<file path="config.mk">
export PLATFORM = asap7
export DESIGN_NAME = bcd_display_scan
export DESIGN_NICKNAME = d
export VERILOG_FILES = /design/src/rtl/bcd_display_scan.sv
export SDC_FILE = /design/constraint.sdc
export NUM_CORES = 1
export LEC_CHECK = 0
export BUFFER_PORTS_ARGS = -buffer_cell BUFx2_ASAP7_75t_R
export CAP_MARGIN = 40
export CORE_MARGIN = 1.2
export CORE_UTILIZATION = 38
export CORNER = WC
export DETAILED_ROUTE_END_ITERATION = 6
export SLEW_MARGIN = 30
export SYNTH_ARGS = -nofsm -noshare
export SYNTH_HDL_FRONTEND = slang
export SYNTH_SLANG_ARGS = --single-unit
</file>
<file path="constraint.sdc">
# times in ps, capacitances in fF
create_clock -name clk -period 480 [get_ports clk]
set_input_delay 24 -clock clk [delete_from_list [all_inputs] [get_ports clk]]
set_output_delay 24 -clock clk [all_outputs]
set_load 1 [all_outputs]
</file>
<file path="src/rtl/bcd_display_scan.sv">
// Four-digit multiplexed seven-segment driver for the BCD hours/minutes clock.
// Optional: define BCD_DISPLAY_LEADING_ZERO_BLANK_EN to hide a zero tens-of-hours digit.
module bcd_display_scan #(
    parameter int unsigned REFRESH_DIV = 50000,
    parameter int unsigned CNT_W       = 20
) (
    input  logic       clk,
    input  logic       reset,
    input  logic [3:0] ms_hour,
    input  logic [3:0] ls_hour,
    input  logic [3:0] ms_min,
    input  logic [3:0] ls_min,
    input  logic       sec_tick,
    input  logic       blank,
    output logic [3:0] an,
    output logic [6:0] seg,
    output logic       dp
);

    logic [CNT_W-1:0] cnt;
    logic [1:0]       idx;
    logic             colon;
    logic             load_pending;
    logic [3:0]       sh_ms_hour, sh_ls_hour, sh_ms_min, sh_ls_min;

    logic             advance;
    logic             frame_end;
    logic [3:0]       digit;
    logic             dark;
    logic [3:0]       an_next;
    logic [6:0]       seg_next;
    logic             dp_next;

    assign advance   = (cnt == CNT_W'(REFRESH_DIV - 1));
    assign frame_end = advance && (idx == 2'd3);

    function automatic logic [6:0] decode(input logic [3:0] d);
        logic [6:0] s;
        case (d)
            4'd0:    s = 7'b1000000;
            4'd1:    s = 7'b1111001;
            4'd2:    s = 7'b0100100;
            4'd3:    s = 7'b0110000;
            4'd4:    s = 7'b0011001;
            4'd5:    s = 7'b0010010;
            4'd6:    s = 7'b0000010;
            4'd7:    s = 7'b1111000;
            4'd8:    s = 7'b0000000;
            4'd9:    s = 7'b0010000;
            default: s = 7'b0111111;
        endcase
        return s;
    endfunction

    // load_pending marks the first post-reset cycle: shadows are captured then
    // and the output register stays dark because the shadows are not yet valid.
    always_ff @(posedge clk) begin
        if (reset) begin
            cnt          <= '0;
            idx          <= 2'd0;
            colon        <= 1'b0;
            load_pending <= 1'b1;
            sh_ms_hour   <= '0;
            sh_ls_hour   <= '0;
            sh_ms_min    <= '0;
            sh_ls_min    <= '0;
        end else begin
            cnt          <= advance ? '0 : cnt + CNT_W'(1);
            load_pending <= 1'b0;
            if (advance) begin
                idx <= idx + 2'd1;
            end
            if (sec_tick) begin
                colon <= ~colon;
            end
            if (load_pending || frame_end) begin
                sh_ms_hour <= ms_hour;
                sh_ls_hour <= ls_hour;
                sh_ms_min  <= ms_min;
                sh_ls_min  <= ls_min;
            end
        end
    end

    always_comb begin
        digit    = sh_ls_min;
        dark     = blank || load_pending;
        an_next  = '1;
        seg_next = '1;
        dp_next  = 1'b1;
        case (idx)
            2'd0:    digit = sh_ls_min;
            2'd1:    digit = sh_ms_min;
            2'd2:    digit = sh_ls_hour;
            default: digit = sh_ms_hour;
        endcase
`ifdef BCD_DISPLAY_LEADING_ZERO_BLANK_EN
        if ((idx == 2'd3) && (sh_ms_hour == 4'd0)) begin
            dark = 1'b1;
        end
`endif
        if (!dark) begin
            an_next  = ~(4'b0001 << idx);
            seg_next = decode(digit);
        end
        if (!blank && !load_pending && colon && (idx == 2'd2)) begin
            dp_next = 1'b0;
        end
    end

    always_ff @(posedge clk) begin
        if (reset) begin
            an  <= '1;
            seg <= '1;
            dp  <= 1'b1;
        end else begin
            an  <= an_next;
            seg <= seg_next;
            dp  <= dp_next;
        end
    end

endmodule
</file>
==> metrics.txt, run 1 <==
initial core utilization 0.3883; slowest CP cell DFFHQNx1; outcome completed; CTS root buf BUFx2; fin crit share 0.9417; post-route ant nets 0; CP Launch Point cnt[2]; Synth Cell Area 37.09 um2; Synth async-reset ratio 0; reg2reg end idx[0]; Post-Layout Cell Count 403; top_reg_cell synth DFFHQNx1; Die Span X 12.28 um; VDD IR max 1465 uV; Hold Startpoint reset; Vias 2323; Setup Buffers After CTS 0; H-tree depth 2; WP buf/inv 1; CP required 551 ps; dpl cells 359; CP Data Arrival Time 523 ps; post-synthesis sequential area ratio 0.4088; # diodes 0; CTS tree done; cts repair resizes 0; setup_tns 0 ps; maximum net fanout on the critical path 8; first-pass detailed-route iteration total 3; dpl ws 44.52 ps; Critical Path Max Stage Delay 110 ps; Hold Path Depth 4; final worst slack 27.99 ps; Yosys cell types 28; wire length per cell 1.432 um; Synth top cells by count DFFHQNx1 (52), NAND2x1 (42), INVx1 (24), OA211x2 (24), OR3x1 (20); Fmax achieved 2212 MHz; Hold Crit Class in2reg; Synth top area share 0.4088; M4 wire len 38 um; GPL Wtd Cong 0.5372; IO Pins 32; Final Util 0.4422; P per Cell Area 4541 nW/um2; max cap viols 0; Synth area leaders DFFHQNx1 (41%), NAND2x1 (9.9%), OA211x2 (7.5%), BUFx6f (6.3%), OR3x1 (4.7%); Worst Hold End load_pending; Post-Synthesis Cells 277; chip height 12.28 um; Leak 513.7 nW; RSZ-0062 raised after global routing no; cell taking the most area after synthesis DFFHQNx1; DRC 0; hold_ws 8.197 ps; Worst R2R Path Depth 6; via/cell ratio 5.764; reg2reg start cnt[2]; Synth Area per Inst 0.1339 um2; slew margin rel. 0.5161; first-pass GRT wire length 972 um; Clock Latency Late Sink 91 ps; Final Max Slew Viols 0; post-DP HPWL 407.8 um; Hold Fails Final Rpt 0; full die area 150.8 um2; Clock transition at path regs 77 ps; fillers 485; setup slack, reg-to-reg 28 ps; port bufs 31; cts-stage hold buffer count 36; Startpoint Class flip-flop; fraction of layout cells with a size suffix above 1 0.4441; core outline area 95.53 um2; M2 WL 256 um; most instantiated library cell after synthesis DFFHQNx1; grt total ovfl 0; clock sink count 52; Final setup viols 0; P&R area growth vs syn 13.87%; total track usage 0.04844; WL M3 264 um; syn_nets 297; drt total wl 577 um; worst slew pin tran 154.9 ps; TritonCTS buffer count 5; pin count of the biggest net entering global routing 28; crit path cell chain OR4x1, BUFx2, OR3x1, OR3x1, XNOR2x2, AND2x2; Top delay family on crit path simple AND/OR/NAND/NOR gates; most used cell, CP OR3x1; row cnt 36; nets@finish 350; kind of critical path reg2reg; Final min period 452.0 ps; 1st-iter DRT viols 64; clock buffer depth 2; Yosys reg bits 52; worst clock skew 13.48 ps; CP Capture Type flip-flop; number of global-route vias before repair 2216; yosys synthesis warning count 1
## registers in the layout (all words and copies together), names as in the netlist
register and count:
sh_ms_min 4, an 4, seg 7, load_pending 1
sh_ms_hour 4, sh_ls_min 4, dp 1, idx 2
sh_ls_hour 4, colon 1, cnt 20
## worst register-to-register path: stages (launching register included)
cell      delay, ps
DFFHQNx1        110
OR4x1            76
BUFx2            52
OR3x1            53
OR3x1            64
XNOR2x2          52
AND2x2           28
## worst max path at each step
stage,to,slack [ps],cells past startpoint
after CTS,seg[4],31,6
after floorplan,cnt[17],33,6
after detailed placement,idx[0],45,6
after global placement,cnt[17],49,5
final,idx[0],28,6
after global routing,seg[3],13,6
## cells in the final DEF, fill, tap and decap left out
master	count
AND3x2	7
OR2x2	11
XNOR2x2	3
AO221x1	2
AND2x2	3
INVx2	1
AND2x4	4
OR4x1	7
BUFx2	82
DFFHQNx1	52
AND4x1	2
OR3x1	20
XOR2x2	5
AO21x1	11
OAI21x1	6
BUFx6f	1
OR5x1	1
INVx3	1
OA21x2	1
INVx6	1
OAI22x1	3
INVx1	24
OR4x2	1
NAND2x1	42
BUFx24	1
NOR2x1	4
OA31x2	1
AND3x1	10
OA211x2	24
## metal layers
layer | up-vias | global-route usage | part of all wire
M7 | - | 0 | 0
M1 | 1019 | - | -
M6 | 0 | 0 | 0
M5 | 0 | 0.01612 | 0.031
M4 | 16 | 0.01510 | 0.066
M2 | 1209 | 0.1166 | 0.44
M3 | 79 | 0.08946 | 0.46
## layout make-up
class | count | area [um2] | area share
clock buffer | 6 | 0.8019 | 0.01899
clock inverter | 2 | 0.1895 | 0.004487
inverter | 25 | 1.108 | 0.02623
multi-input combinational | 168 | 17.12 | 0.4052
sequential | 52 | 15.16 | 0.3590
tap | 72 | 2.100 | 0.04971
timing repair buffer | 78 | 5.759 | 0.1363
## power breakdown
| part | switching (mW) | total [mW] | internal (mW) |
|---|---|---|---|
| Sequential | 0.00229 | 0.107 | 0.104 |
| Clock | 0.0339 | 0.0609 | 0.0270 |
| Combinational | 0.00994 | 0.0243 | 0.0140 |
## logic make-up (layout without fill, tap and decap cells)
| family | count (synthesis) | in the layout | share of synthesized area |
|---|---|---|---|
| compound gates | 48 | 48 | 0.1486 |
| xor+xnor | 8 | 8 | 0.03459 |
| buf+inv | 57 | 111 | 0.1297 |
| flops | 52 | 52 | 0.4088 |
| simple gates | 112 | 112 | 0.2783 |
## through the flow
step / cell area (um2) / power [mW]
floorplan: 37.09 / 0.1320
global placement: 38.62 / 0.1310
CTS: 42.24 / 0.1931
global route: 42.24 / 0.1976
detailed placement: 38.62 / 0.1310
finish: 42.24 / 0.1918
(Power assumes the default switching activity.)
==> run 2: changes to the inputs <==
--- a/config.mk
+++ b/config.mk
@@ -7,6 +7,7 @@
 export LEC_CHECK = 0
 export BUFFER_PORTS_ARGS = -buffer_cell BUFx2_ASAP7_75t_R
 export CAP_MARGIN = 40
+export CORE_ASPECT_RATIO = 1.4
 export CORE_MARGIN = 1.2
 export CORE_UTILIZATION = 38
 export CORNER = WC
==> run 2 against run 1 <==
  * Sequential share of layout area increased by 0.88 points
  * Sequential power hardly changed
  * Worst setup slack improved by 15 ps
  * Largest power group unchanged
==> metrics.txt, run 2 (synthesis results as in run 1) <==
chip height 14.09 um; H-tree depth 2; worst slew pin tran 115.7 ps; CP Data Arrival Time 521 ps; total track usage 0.04788; most common cell after layout, fill and taps aside BUFx2; max reg flops 20; Startpoint Class flip-flop; first-pass GRT wire length 934 um; IO Pins 32; combinational power share 0.124; Finished Cell Area 41.23 um2; TritonCTS buffer count 5; maximum net fanout on the critical path 16; core outline area 93.69 um2; WP buf/inv 1; CTS tree done; Largest regs cnt: 20 flops, seg: 7 flops; max cap viols 0; fraction of layout cells with a size suffix above 1 0.4121; Clock Latency Late Sink 84 ps; P per Cell Area 4421 nW/um2; CTS root buf BUFx4; first-pass detailed-route iteration total 4; Post-Place Cell Area 39.06 um2; slew margin rel. 0.6383; dpl cells 371; Die Span X 10.75 um; 1st-iter DRT viols 37; CP Launch Point cnt[2]; worst clock skew 5.942 ps; sw frac 0.2289; Hold Startpoint sec_tick; clock power share 0.292; post-route ant nets 0; via/cell ratio 5.715; cts-stage hold buffer count 19; full die area 151.4 um2; fillers 510; P&R area growth vs syn 11.16%; register bank with the most flops cnt; RSZ-0062 raised after global routing no; grt total ovfl 0; Critical Path Max Stage Delay 98 ps; post-DP HPWL 417.8 um; Final Max Slew Viols 0; fin crit share 0.9103; clock sink count 52; commonest non-fill, non-tap cells in the layout BUFx2 (59), DFFHQNx1 (52), NAND2x1 (42), INVx1 (24), OA211x2 (24); number of global-route vias before repair 2139; kind of critical path reg2reg; Fmax achieved 2289 MHz; initial core utilization 0.3959; setup_tns 0 ps; wire length per cell 1.421 um; clock buffer depth 2; sequential share of power 0.583; Hold Crit Class in2reg; drt total wl 564 um; Setup Buffers After CTS 0; port bufs 31; outcome completed; # diodes 0; reg2reg start cnt[2]; row cnt 42; Post-Layout Cell Count 397; Final setup viols 0; crit path cell chain OR4x1, BUFx2, OR3x1, OR3x1, AND2x4, AND2x4; GPL Wtd Cong 0.5209; Top delay family on crit path simple AND/OR/NAND/NOR gates; cts repair resizes 0; nets@finish 333; Hold Fails Final Rpt 0; Leak 495.4 nW; CP Capture Type flip-flop; DRC 0; internal power 140.0 uW; VDD IR max 2029 uV; Clock transition at path regs 39 ps; Sw Pwr 41.73 uW; Vias 2269; pin count of the biggest net entering global routing 22; Final min period 436.9 ps; CP required 564 ps; slowest CP cell DFFHQNx1
[run 2: cell types whose count changed in the layout (fill, tap and decap cells not counted), sizes merged]
cell | previous run | this run
BUF | 84 | 68
INV | 27 | 25
[run 2: stage by stage]
step                      worst slack (ps)  hold slack, ps  power (mW)  utilization
after detailed placement             47.39           37.69      0.1312       0.4169
after global placement               50.65           36.75      0.1312       0.4169
after CTS                            46.48           4.518      0.1840       0.4401
after global routing                 32.03           1.460      0.1875       0.4401
final                                43.05           6.311      0.1823       0.4401
after floorplan                      32.64           7.978      0.1320            -
[run 2: final timing paths]
path              to  slack (ps)  cells past startpoint
max          cnt[14]          43                      6
min            colon           6                      3
max reg2reg  cnt[14]          43                      6
min reg2reg  cnt[15]          98                      2
[run 2: per-layer routing]
layer	track usage	wire length, um	part of all wire	vias up
M1	-	-	-	984
M2	0.1067	249	0.44	1204
M3	0.09063	261	0.46	63
M4	0.01634	30	0.053	18
M5	0.02107	22	0.039	0
M6	0	0	0	0
M7	0	0	0	-
[run 2: power groups by stage]
stage	sequential, mW	combinational (mW)	clock (mW)
CTS	0.106	0.0228	0.0549
global placement	0.111	0.0206	0
global route	0.107	0.0240	0.0570
floorplan	0.111	0.0214	0
detailed placement	0.110	0.0208	0
finish	0.106	0.0227	0.0533
[run 2: worst register-to-register path, stage by stage, from the launching register on]
cell	delay, ps
DFFHQNx1	98
OR4x1	78
BUFx2	51
OR3x1	51
OR3x1	64
AND2x4	56
AND2x4	41
[run 2: area by class of cell]
type,count,area [um2],share of cell area
well taps,84,2.449,0.05941
inverters,25,1.108,0.02687
clock buffers,7,0.7873,0.01909
multi-input cells,168,17.12,0.4151
flip-flops and latches,52,15.16,0.3678
repair buffers,61,4.607,0.1117
